`src/rtl/glb_port_arbiter.sv`:
```
// Round-robin arbiter sharing the single GLB SRAM port between N_REQ requesters,
// with burst lock, a starvation cap and a pipelined read return. Optional stall counters: GLB_ARB_PERF_EN.
module glb_port_arbiter #(
    parameter int N_REQ     = 3,
    parameter int ADDR_W    = 32,
    parameter int BURST_MAX = 16,
    parameter int RD_LAT    = 1
) (
    input  logic                      clk,
    input  logic                      rst_n,
    input  logic [N_REQ-1:0]          req_i,
    input  logic [N_REQ-1:0]          lock_i,
    input  logic [N_REQ*ADDR_W-1:0]   addr_i,
    input  logic [N_REQ*32-1:0]       wdata_i,
    input  logic [N_REQ*4-1:0]        web_i,
    output logic [N_REQ-1:0]          gnt_o,
    output logic [31:0]               rdata_o,
    output logic [N_REQ-1:0]          rvalid_o,
    output logic [31:0]               glb_addr_o,
    output logic [31:0]               glb_write_data_o,
    output logic [3:0]                glb_web_o,
    input  logic [31:0]               glb_read_data_i,
    output logic                      busy_o,
    output logic                      dbg_state_o
`ifdef GLB_ARB_PERF_EN
    ,
    input  logic                      perf_clr_i,
    output logic [N_REQ*16-1:0]       stall_cnt_o
`endif
);

    localparam int IDX_W = $clog2(N_REQ);
    localparam int CNT_W = $clog2(BURST_MAX + 1);

    typedef enum logic {ST_ARB = 1'b0, ST_HOLD = 1'b1} state_t;

    state_t             r_state;
    logic [IDX_W-1:0]   r_rr_ptr;
    logic [IDX_W-1:0]   r_owner;
    logic [CNT_W-1:0]   r_beat_cnt;
    logic [RD_LAT-1:0]  r_pv;
    logic [IDX_W-1:0]   r_pid [RD_LAT];

    logic               w_rr_found;
    logic [IDX_W-1:0]   w_rr_idx;
    logic               w_hold_owner;
    logic               w_gnt_any;
    logic [IDX_W-1:0]   w_gnt_idx;
    logic [N_REQ-1:0]   w_gnt;
    logic [ADDR_W-1:0]  w_addr;
    logic [31:0]        w_wdata;
    logic [3:0]         w_web;
    logic               w_is_read;
    logic               w_others;
    logic [CNT_W-1:0]   w_beat_next;

    function automatic logic [IDX_W-1:0] wrap_add(input logic [IDX_W-1:0] base, input int off);
        int s;
        s = int'(base) + off;
        if (s >= N_REQ) s = s - N_REQ;
        return s[IDX_W-1:0];
    endfunction

    // First requester at or after rr_ptr, wrapping.
    always_comb begin
        w_rr_found = 1'b0;
        w_rr_idx   = '0;
        for (int off = 0; off < N_REQ; off++) begin
            if (!w_rr_found && req_i[wrap_add(r_rr_ptr, off)]) begin
                w_rr_found = 1'b1;
                w_rr_idx   = wrap_add(r_rr_ptr, off);
            end
        end
    end

    // Reset gates the grant so nothing reaches the SRAM while rst_n is low.
    always_comb begin
        w_hold_owner = (r_state == ST_HOLD) && req_i[r_owner];
        w_gnt_idx    = w_hold_owner ? r_owner : w_rr_idx;
        w_gnt_any    = rst_n && (w_hold_owner || w_rr_found);
        w_gnt        = '0;
        if (w_gnt_any) w_gnt[w_gnt_idx] = 1'b1;
    end

    // Only the granted lane is selected, so X on idle lanes cannot leak out.
    always_comb begin
        w_addr  = '0;
        w_wdata = '0;
        w_web   = 4'hF;
        for (int i = 0; i < N_REQ; i++) begin
            if (w_gnt[i]) begin
                w_addr  = addr_i[i*ADDR_W +: ADDR_W];
                w_wdata = wdata_i[i*32 +: 32];
                w_web   = web_i[i*4 +: 4];
            end
        end
    end

    always_comb begin
        w_is_read   = w_gnt_any && (w_web == 4'hF);
        w_others    = |(req_i & ~w_gnt);
        w_beat_next = (r_beat_cnt >= CNT_W'(BURST_MAX)) ? CNT_W'(BURST_MAX)
                                                         : r_beat_cnt + CNT_W'(1);
    end

    assign gnt_o            = w_gnt;
    assign glb_addr_o       = 32'(w_addr);
    assign glb_write_data_o = w_wdata;
    assign glb_web_o        = w_web;
    assign dbg_state_o      = r_state;

    always_ff @(posedge clk or negedge rst_n) begin
        if (!rst_n) begin
            r_state    <= ST_ARB;
            r_rr_ptr   <= '0;
            r_owner    <= '0;
            r_beat_cnt <= '0;
        end else if (w_hold_owner) begin
            r_beat_cnt <= w_beat_next;
            if (!lock_i[r_owner] || ((w_beat_next == CNT_W'(BURST_MAX)) && w_others))
                r_state <= ST_ARB;
        end else if (w_gnt_any) begin
            // Fresh arbitration win, including the cycle a HOLD owner drops its request.
            r_rr_ptr <= wrap_add(w_gnt_idx, 1);
            if (lock_i[w_gnt_idx] && (BURST_MAX > 1 || !w_others)) begin
                r_state    <= ST_HOLD;
                r_owner    <= w_gnt_idx;
                r_beat_cnt <= CNT_W'(1);
            end else begin
                r_state <= ST_ARB;
            end
        end else begin
            r_state <= ST_ARB;
        end
    end

    always_ff @(posedge clk or negedge rst_n) begin
        if (!rst_n) begin
            r_pv <= '0;
            for (int s = 0; s < RD_LAT; s++) r_pid[s] <= '0;
        end else begin
            r_pv[0]  <= w_is_read;
            r_pid[0] <= w_gnt_idx;
            for (int s = 1; s < RD_LAT; s++) begin
                r_pv[s]  <= r_pv[s-1];
                r_pid[s] <= r_pid[s-1];
            end
        end
    end

    // The SRAM output register supplies the data in the cycle the tag arrives.
    always_comb begin
        rvalid_o = '0;
        for (int i = 0; i < N_REQ; i++)
            rvalid_o[i] = r_pv[RD_LAT-1] && (r_pid[RD_LAT-1] == IDX_W'(i));
        rdata_o = r_pv[RD_LAT-1] ? glb_read_data_i : 32'h0;
        busy_o  = w_gnt_any || (|r_pv);
    end

`ifdef GLB_ARB_PERF_EN
    logic [15:0] r_stall [N_REQ];

    always_ff @(posedge clk or negedge rst_n) begin
        if (!rst_n) begin
            for (int i = 0; i < N_REQ; i++) r_stall[i] <= '0;
        end else if (perf_clr_i) begin
            for (int i = 0; i < N_REQ; i++) r_stall[i] <= '0;
        end else begin
            for (int i = 0; i < N_REQ; i++)
                if (req_i[i] && !w_gnt[i] && (r_stall[i] != 16'hFFFF))
                    r_stall[i] <= r_stall[i] + 16'd1;
        end
    end

    always_comb begin
        stall_cnt_o = '0;
        for (int i = 0; i < N_REQ; i++) stall_cnt_o[i*16 +: 16] = r_stall[i];
    end
`endif

endmodule

```
`config.mk`:
```
export PLATFORM = asap7
export DESIGN_NAME = glb_port_arbiter
export DESIGN_NICKNAME = d
export VERILOG_FILES = /design/src/rtl/glb_port_arbiter.sv
export SDC_FILE = /design/constraint.sdc
export NUM_CORES = 1
export LEC_CHECK = 0
export BUFFER_PORTS_ARGS = -buffer_cell BUFx3_ASAP7_75t_R
export CAP_MARGIN = 20
export CORE_MARGIN = 1
export CORE_UTILIZATION = 40
export CORNER = TC
export CTS_CLUSTER_SIZE = 30
export DETAILED_ROUTE_END_ITERATION = 10
export GPL_TIMING_DRIVEN = 0
export HOLD_SLACK_MARGIN = 3.0
export PLACE_DENSITY = 0.81
export SLEW_MARGIN = 20
export SYNTH_ARGS = -nofsm -noshare
export SYNTH_HDL_FRONTEND = slang
export SYNTH_SLANG_ARGS = --single-unit
```
`constraint.sdc`:
```
# times in ps, capacitances in fF
create_clock -name clk -period 530 [get_ports clk]
set_input_delay 106 -clock clk [delete_from_list [all_inputs] [get_ports clk]]
set_output_delay 106 -clock clk [all_outputs]
set_load 2 [all_outputs]
```
==> results of run 1 <==
sequential cells by signal (all words and copies together) (netlist names):
| register | count |
|---|---|
| r_owner | 2 |
| r_beat_cnt | 5 |
| r_pv | 1 |
| r_pid | 2 |
| r_rr_ptr | 2 |
| dbg_state_o | 1 |
through the flow:
stage | instances | utilization | setup slack (ps) | power [W]
floorplan | 467 | - | 91.0 | 0.000432
global placement | 896 | 0.708 | 35.3 | 0.000597
detailed placement | 896 | 0.708 | 33.6 | 0.000602
CTS | 900 | 0.711 | 15.1 | 0.000625
global route | 901 | 0.712 | 4.12 | 0.000649
finish | 901 | 0.712 | 16.1 | 0.000626
final timing paths:
kind / startpoint / endpoint / slack, ps / cells after the start
worst max-delay path: r_owner[1] / glb_write_data_o[5] / 16 / 10
worst min-delay path: rst_n / r_beat_cnt[4] / 56 / 1
worst max register to register: r_owner[1] / dbg_state_o / 182 / 9
worst min register to register: r_beat_cnt[3] / r_beat_cnt[3] / 77 / 2
max in group asynchronous: rst_n / r_pid[0] / 457 / 1
min in group clk: r_beat_cnt[3] / r_beat_cnt[3] / 77 / 2
cell usage in the layout, fill, tap and decap left out, drive strengths merged:
cell       instances
BUF              404
TIEHI             13
AO21              80
OR2               70
NOR2               5
INV               16
AO22               1
AND4               2
DFFASRHQN         13
AND3              72
AO211              1
AO221              6
OR4                1
NAND3              1
OA21               8
OAI21              3
NAND2              5
AOI21              3
AND2              46
OR3                5
AOI221             2
OA211             65
AND5               1
layer usage:
metal | up-vias | track usage | part of all wire
M6 | 0 | 0 | 0
M3 | 613 | 0.258 | 0.41
M4 | 222 | 0.0901 | 0.18
M5 | 0 | 0.0850 | 0.11
M7 | - | 0 | 0
M2 | 2952 | 0.299 | 0.30
M1 | 2361 | - | -
layout make-up:
type	instances	area (µm²)
inverter	16	0.758
fill	702	32.4
tie	13	0.569
clock buffer	4	0.379
tap	78	2.27
timing repair buffer	352	30.8
sequential	13	4.93
buffer	48	3.92
multi-input combinational	377	36.5
worst max-delay path, stage by stage (launching register included):
cell and delay, ps:
DFFASRHQNx1 73, INVx1 27, AO211x2 40, AND2x2 28, OA21x2 26, BUFx6f 21
INVx4 13, BUFx2 32, BUFx2 36, OA211x2 36, BUFx3 22
where the power goes:
| part | switching [W] | internal [W] |
|---|---|---|
| logic | 0.000243 | 0.000307 |
| registers | 0.0000117 | 0.0000425 |
| clock network | 0.00000939 | 0.0000120 |
| total | 0.000264 | 0.000362 |
logic make-up (layout without fill, tap and decap cells):
logic type	Yosys count	count (layout)	synth area share
AOI/OAI and AO/OA	169	169	0.386
buffers and inverters	64	420	0.101
DFF	13	13	0.107
other	1	13	0.000947
and+or+nand+nor	208	208	0.405
==> summary.txt, run 1 <==
Run status
  • Outcome: completed

Power and ir drop
  • Worst vdd ir: 0.00294 V
  • Leakage: 83.9 nW
  • Power Density: between 7000 and 8000 nW/µm²

Placement
  • Post-DP HPWL: 1820 µm
  • DP Area: 79.7 µm²
  • # port buffers: 351
  • GP Congestion: 0.584

Route
  • 1st-iter DRT viols: 126
  • DRC viols: 0
  • Wire length on M4: 384 µm
  • Routed wire length: 2090 µm
  • WL M3: 852 µm
  • Post-route ant nets: 0
  • Post-DR wirelength/cell: 2.32 µm
  • M2 WL: 617 µm
  • Pre-antenna DRT Iters: 4
  • Total number of vias: 6148
  • Vias per cell: 6.82

Yosys
  • Top post-synthesis cells by area: OA211x2 (16%), AO21x1 (15%), AND3x1 (14%)
  • Syn Inst Count: 455
  • Top cells by count, synth: AO21x1 (77), AND3x1 (72), OR2x2 (70)
  • Async S/R FF share, synth: 1.00
  • Proportion of netlist area held by the largest area contributor: 0.164
  • Sequential area share after synthesis: 0.107
  • Unique masters post-synth: 33
  • Post-synth top area cell: OA211x2
  • YS warnings: 1
  • Synth Area per Inst: 0.101 µm²
  • Cell Area, Synth: 46.2 µm²
  • Most frequently used flop master after synthesis: DFFASRHQNx1
  • Count leader, synth: AO21x1
  • #FFs+latches synth: 13

Cells and area
  • Antenna diode count: 0
  • Final instance area: roughly 80 µm²
  • Nets: 1068
  • P&R area growth vs syn: 73.6%
  • Layout cell share with drive strength beyond 1: 0.734

Die
  • # rows: 39
  • Io pins: between 300 and 400
  • Chip Width: 12.7 µm
  • Die H: 12.7 µm
  • Die area: 162 µm²
  • Initial core utilization: 0.410
  • Core Area: 113 µm²

GRT
  • All-Layer GR Usage: 0.147
  • Largest net degree at the start of global routing: 20
  • Global-route wire length before repair: 3060 µm
  • Total congestion overflow: 0
  • Via count of the first global-routing pass: 5825

Timing
  • F_max: 1950 MHz
  • Final Hold Vio Count: 0
  • Final Critical Period: 514 ps
  • RSZ-0062 raised after global routing: no
  • Final Hold Slack: 55.8 ps
  • Clock Skews: slightly below 2 ps
  • Worst slew pin tran: 64.1 ps
  • Fin Setup TNS: 0 ps
  • Slew Limit Fails: 0
  • Slew HR: 0.800
  • Final setup fails: 0
  • Post-route clock period utilization: 0.970

Worst setup path
  • Worst Path Class, Setup: reg2out
  • Crit path required time: 424 ps
  • Critical path fanouts, max: 10
  • Startpoint Class: flip-flop
  • Crit. End Element: output port
  • CP arrival: 408 ps

Clock network
  • # clock sinks: 13
  • Inserted Clock Buffers: 3
  • Resized Gates After CTS: 0
  • Clock transition at path regs: 17 ps
  • Root buffer cell: BUFx4
  • CTS tree: built
  • Setup bufs post-CTS: 0
  • CTS H-Tree Depth: 1
  • Post-CTS Hold Fix Bufs: 0
  • Worst-skew pair later-pin latency: around 48 ps
  • Clock Tree Buf Depth: 2

Run
  • Max-cap violations: 0

Min path
  • Worst hold path class: in2async
No activity file was read; power rests on OpenSTA's default activity.
==> inputs of run 2 (changes only) <==
- CTS_BUF_LIST: not set -> BUFx8_ASAP7_75t_R
==> run 2 against run 1 <==
Net effect: global-route usage hardly changed; final cell count shrank 0.11%; total power rose by 1.0%; critical endpoint unchanged; via count up 0.16%; largest power group unchanged; clock-buffer cell count shrank 1; highest routed layer unchanged; register-to-register slack got worse by 3 ps; clock skew shrank 0.60 ps.
==> summary.txt, run 2 (same netlist as run 1, synthesis figures left out) <==
Clock network
  • Resized Gates After CTS: 0 (unchanged)
  • Root buffer cell: BUFx8
  • CTS H-Tree Depth: 1 (unchanged)
  • Post-CTS Hold Fix Bufs: 0 (unchanged)
  • Clock Tree Buf Depth: 2 (unchanged)
  • Setup bufs post-CTS: 0 (unchanged)
  • # clock sinks: 13 (unchanged)
  • CTS tree: built
  • Clock transition at path regs: 12 ps (-5 ps)
  • Worst-skew pair later-pin latency: 43 ps (-5 ps)
  • Inserted Clock Buffers: 3 (unchanged)

Placement
  • Pre-CTS WS: 33.6 ps (unchanged)
  • Post-DP HPWL: 1820 µm (unchanged)
  • GP Congestion: 0.584 (unchanged)
  • DP Area: 79.7 µm² (unchanged)
  • # port buffers: 351 (unchanged)

Route
  • Pre-antenna DRT Iters: 4 (unchanged)
  • Post-route ant nets: 0 (unchanged)
  • M2 WL: 615 µm (-0.32%)
  • 1st-iter DRT viols: 138 (+9.5%)
  • DRC viols: 0 (unchanged)
  • WL M3: 849 µm (-0.35%)
  • Post-DR wirelength/cell: 2.32 µm (about the same)
  • Vias per cell: 6.84 (+0.27%)
  • Total number of vias: 6158 (+0.16%)
  • Wire length on M4: 386 µm (+0.52%)
  • Routed wire length: 2090 µm (-0.19%)

Die
  • Core Area: 113 µm² (unchanged)
  • # rows: 39 (unchanged)
  • Die H: 12.7 µm (unchanged)
  • Io pins: 352 (unchanged)
  • Chip Width: 12.7 µm (unchanged)
  • Initial core utilization: 0.410 (unchanged)
  • Die area: 162 µm² (unchanged)

Worst setup path
  • Critical path fanouts, max: 10 (unchanged)
  • Crit path required time: 424 ps (about the same)
  • Worst Path Class, Setup: reg2out
  • Crit. End Element: output port
  • Startpoint Class: flip-flop
  • Reg-to-reg slack, setup: 179 ps (-3 ps)
  • CP arrival: 405 ps (-3 ps)

GRT
  • Via count of the first global-routing pass: 5827 (+0.034%)
  • Global-route wire length before repair: 3060 µm (unchanged)
  • All-Layer GR Usage: 0.147 (about the same)
  • Total congestion overflow: 0 (unchanged)
  • Largest net degree at the start of global routing: 20 (unchanged)

Timing
  • Final Hold Vio Count: 0 (unchanged)
  • Slew Limit Fails: 0 (unchanged)
  • Worst slew pin tran: 63.6 ps (-0.568 ps)
  • RSZ-0062 raised after global routing: no
  • Final setup fails: 0 (unchanged)
  • Post-route clock period utilization: 0.963 (-0.00628)
  • Final setup margin: 19.4 ps (+3.33 ps)
  • Clock Skews: 1.33 ps (-0.599 ps)
  • Final Critical Period: 511 ps (-3.33 ps)
  • F_max: 1960 MHz (+0.65%)
  • Fin Setup TNS: 0 ps (unchanged)
  • Slew HR: 0.801 (+0.00178)

Cells and area
  • Nets: 1067 (-0.094%)
  • Antenna diode count: 0 (unchanged)
  • P&R area growth vs syn: 73.8%
  • Max reg flops: 5 (unchanged)
  • Layout cell share with drive strength beyond 1: 0.732 (-0.00154)
  • Biggest register: r_beat_cnt
  • Most common cell after layout, fill and taps aside: BUFx3
  • Highest-count cells in the layout ignoring fill and taps: BUFx3 (357), AO21x1 (77), AND3x1 (72)
  • Final instance area: 80.2 µm² (+0.13%)
  • Fillers: 705 (+0.43%)

Power and ir drop
  • Power Density: 7890 nW/µm² (+0.92%)
  • Leakage: 84.1 nW (+0.25%)
  • Worst vdd ir: 0.00294 V (about the same)

Min path
  • Worst hold path class: in2async

Run status
  • Outcome: completed

Run
  • Max-cap violations: 0 (unchanged)
==> run 2: changes by cell type in the layout (fill, tap and decap cells not counted), sizes merged <==
| cell | change |
|---|---|
| INV | +1 |
| BUF | -2 |
==> run 2: worst paths after layout <==
check	startpoint	end	cells past startpoint
setup / recovery	r_owner[1]	glb_write_data_o[5]	10
hold / removal	rst_n	r_beat_cnt[2]	1
setup reg to reg	r_owner[1]	r_owner[0]	9
hold reg to reg	r_beat_cnt[3]	r_beat_cnt[3]	2
max in group asynchronous	rst_n	r_pid[0]	1
min in group clk	r_beat_cnt[3]	r_beat_cnt[3]	2
==> run 2: layout make-up <==
type	instances	area, µm²	share of cell area
Sequential cell	13	4.93	0.0614
Multi-Input combinational cell	377	36.5	0.455
Buffer	48	3.92	0.0489
Inverter	16	0.758	0.00945
Tie cell	13	0.569	0.00709
Timing Repair Buffer	351	30.7	0.383
Clock inverter	1	0.0437	0.000545
Clock buffer	3	0.525	0.00654
Tap cell	78	2.27	0.0283
==> run 2: metrics by stage <==
step	total power (W)	utilization	hold WS (ps)	instances
floorplan	0.000432	-	71.8	467
CTS	0.000633	0.713	65.3	900
global route	0.000656	0.713	65.1	900
global placement	0.000597	0.708	74.1	896
finish	0.000633	0.713	64.5	900
detailed placement	0.000602	0.708	76.4	896
==> run 2: worst max-delay path: stages, from the launching register on <==
cell and delay (ps):
DFFASRHQNx1 74, INVx1 27, AO211x2 40, AND2x2 28, OA21x2 26, BUFx6f 21
INVx4 13, BUFx2 32, BUFx2 36, OA211x2 36, BUFx3 22
==> run 2: power by group <==
group	internal [W]	switching, W	total (W)
Sequential	0.0000426	0.0000120	0.0000546
Clock	0.0000195	0.0000101	0.0000296
Combinational	0.000306	0.000243	0.000549
==> run 2: layer usage <==
| metal | up-vias | part of all wire | global-route usage |
|---|---|---|---|
| M5 | 0 | 0.11 | 0.0850 |
| M6 | 0 | 0 | 0 |
| M4 | 220 | 0.19 | 0.0901 |
| M1 | 2359 | - | - |
| M3 | 607 | 0.41 | 0.258 |
| M2 | 2972 | 0.29 | 0.299 |
| M7 | - | 0 | 0 |
==> inputs of run 3 (changes only) <==
- CELL_PAD_IN_SITES_DETAIL_PLACEMENT: not set -> 2
- CELL_PAD_IN_SITES_GLOBAL_PLACEMENT: not set -> 2
- CORE_UTILIZATION: 40 -> 19
- PLACE_DENSITY: 0.81 -> 0.79
==> run 3 against run 2 <==
Net effect: clock-buffer cell count unchanged; die area is 90% higher; wire length is 18% higher; flip-flop and latch count stayed put; design area is 1.4% higher; critical path depth did not move; core utilization is 37 points lower; sequential power grew 0.9%; combinational power is 1% higher; critical endpoint is now glb_write_data_o[21]; critical path type unchanged.
==> summary.txt, run 3 (same netlist as run 1, synthesis figures left out) <==
Run status
  • Outcome: completed

Die
  • Io pins: 352 (unchanged)
  • Die area: 309 µm² (+90%)
  • Chip Width: 17.6 µm (+38%)
  • # rows: 57 (+46%)
  • Initial core utilization: 0.193 (-0.217)
  • Core Area: 239 µm² (+110%)
  • Die H: 17.6 µm (+38%)

Worst setup path
  • Top Family by Delay on Critical Path: buffers and inverters
  • Crit path required time: 424 ps (about the same)
  • Critical path fanouts, max: 10 (unchanged)
  • Max incr delay on CP: 77 ps (+3 ps)
  • CP arrival: 411 ps (+6 ps)
  • CP bufs+invs: 5 (-1)
  • Crit. End Element: output port
  • Slowest-stage cell, CP: DFFASRHQNx1
  • Worst Path Class, Setup: reg2out
  • Crit-path cells: AND2x2, AO211x2, AND2x2, OA21x2, BUFx6f, INVx4, BUFx2, BUFx2, OA211x2, BUFx3
  • Startpoint Class: flip-flop

Cells and area
  • Max reg flops: 5 (unchanged)
  • Biggest register: r_beat_cnt
  • Util after Layout: 0.340 (-0.373)
  • Nets: 1068 (+0.094%)
  • P&R area growth vs syn: 76.3%
  • Layout cell share with drive strength beyond 1: 0.734 (+0.00154)
  • Most common cell after layout, fill and taps aside: BUFx3
  • Highest-count cells in the layout ignoring fill and taps: BUFx3 (358), AO21x1 (77), AND3x1 (72)
  • Final instance area: 81.4 µm² (+1.4%)
  • Antenna diode count: 0 (unchanged)

Route
  • Total number of vias: 6114 (-0.71%)
  • Post-DR wirelength/cell: 2.63 µm (+14%)
  • Routed wire length: 2470 µm (+18%)
  • Vias per cell: 6.53 (-4.6%)
  • 1st-iter DRT viols: 85 (-38%)
  • Post-route ant nets: 0 (unchanged)
  • Pre-antenna DRT Iters: 2 (-2)
  • DRC viols: 0 (unchanged)

Clock network
  • Clock Tree Buf Depth: 2 (unchanged)
  • CTS tree: built
  • CTS H-Tree Depth: 1 (unchanged)
  • Inserted Clock Buffers: 3 (unchanged)
  • Root buffer cell: BUFx8
  • Worst-skew pair later-pin latency: 44 ps (about the same)
  • Clock transition at path regs: 13 ps (about the same)
  • # clock sinks: 13 (unchanged)

Power and ir drop
  • Worst vdd ir: 0.00147 V (-50%)
  • Leakage: 84.2 nW (+0.15%)
  • Power Density: 7890 nW/µm² (about the same)

Timing
  • Final Critical Period: 517 ps (+6.50 ps)
  • Clock Skews: 2.07 ps (+0.737 ps)
  • F_max: 1930 MHz (-1.3%)
  • Final setup fails: 0 (unchanged)
  • Slew HR: 0.799 (-0.00234)
  • Final Hold Vio Count: 0 (unchanged)
  • Post-route clock period utilization: 0.976 (+0.0123)
  • Worst slew pin tran: 64.3 ps (+0.749 ps)
  • RSZ-0062 raised after global routing: no
  • Slew Limit Fails: 0 (unchanged)
  • Fin Setup TNS: 0 ps (unchanged)

GRT
  • Via count of the first global-routing pass: 6227 (+6.9%)
  • Busiest layer in global routing: M2
  • All-Layer GR Usage: 0.0912 (-0.0556)
  • Global-route wire length before repair: 3520 µm (+15%)
  • Total congestion overflow: 0 (unchanged)
  • M2 Use GR: 0.186 (-0.113)
  • GR Util M4: 0.0527 (-0.0374)
  • Largest net degree at the start of global routing: 20 (unchanged)
  • Global Route M3 Usage: 0.155 (-0.103)

Placement
  • Post-DP HPWL: 2110 µm (+15%)
  • GP Congestion: 0.583 (-0.14%)
  • # port buffers: 351 (unchanged)
  • DP Area: 80.7 µm² (+1.3%)

Run
  • Max-cap violations: 0 (unchanged)

Min path
  • Worst hold path class: in2async
==> run 3: per-layer routing <==
metal	vias up	wire, µm
M1	2361	-
M2	3037	862
M3	479	955
M4	237	336
M5	0	313
M6	0	0
M7	-	0
==> run 3: path summary, 6_finish.rpt <==
| path | cells after the start | to | slack (ps) | start |
|---|---|---|---|---|
| worst min register to register | 2 | r_beat_cnt[3] | 74 | r_beat_cnt[3] |
| worst min-delay path | 1 | r_beat_cnt[3] | 64 | rst_n |
| min in group clk | 2 | r_beat_cnt[3] | 74 | r_beat_cnt[3] |
| worst max-delay path | 10 | glb_write_data_o[21] | 13 | r_owner[1] |
| max in group asynchronous | 1 | r_owner[0] | 451 | rst_n |
| worst max register to register | 9 | r_owner[1] | 168 | r_owner[1] |
==> run 3: power breakdown <==
| group | switching, W | internal, W | total, W |
|---|---|---|---|
| combinational | 0.000250 | 0.000307 | 0.000557 |
| sequential | 0.0000125 | 0.0000426 | 0.0000551 |
| clock | 0.0000108 | 0.0000195 | 0.0000303 |
==> run 3: stage by stage <==
stage,worst slack (ps),power (W),std cells,hold WS (ps)
after floorplan,91.0,0.000432,467,71.8
after detailed placement,23.7,0.000617,932,75.3
after CTS,10.6,0.000649,936,64.9
after global placement,23.8,0.000614,932,74.9
final,12.9,0.000642,937,63.9
after global routing,0.159,0.000673,937,64.8
==> run 3: repair_timing <==
item	4_1_cts	5_1_grt
hold buffers	0	0
gates resized for setup	0	1
setup endpoints to repair	0	46
setup buffers	0	1
==> run 3: cell type report <==
| class | instances | area, µm² |
|---|---|---|
| Clock buffer | 3 | 0.525 |
| Clock inverter | 1 | 0.0437 |
| Multi-Input combinational cell | 377 | 36.5 |
| Fill cell | 1583 | 158 |
| Tie cell | 13 | 0.569 |
| Tap cell | 114 | 3.32 |
| Sequential cell | 13 | 4.93 |
| Inverter | 16 | 0.773 |
| Timing Repair Buffer | 352 | 30.8 |
| Buffer | 48 | 3.92 |
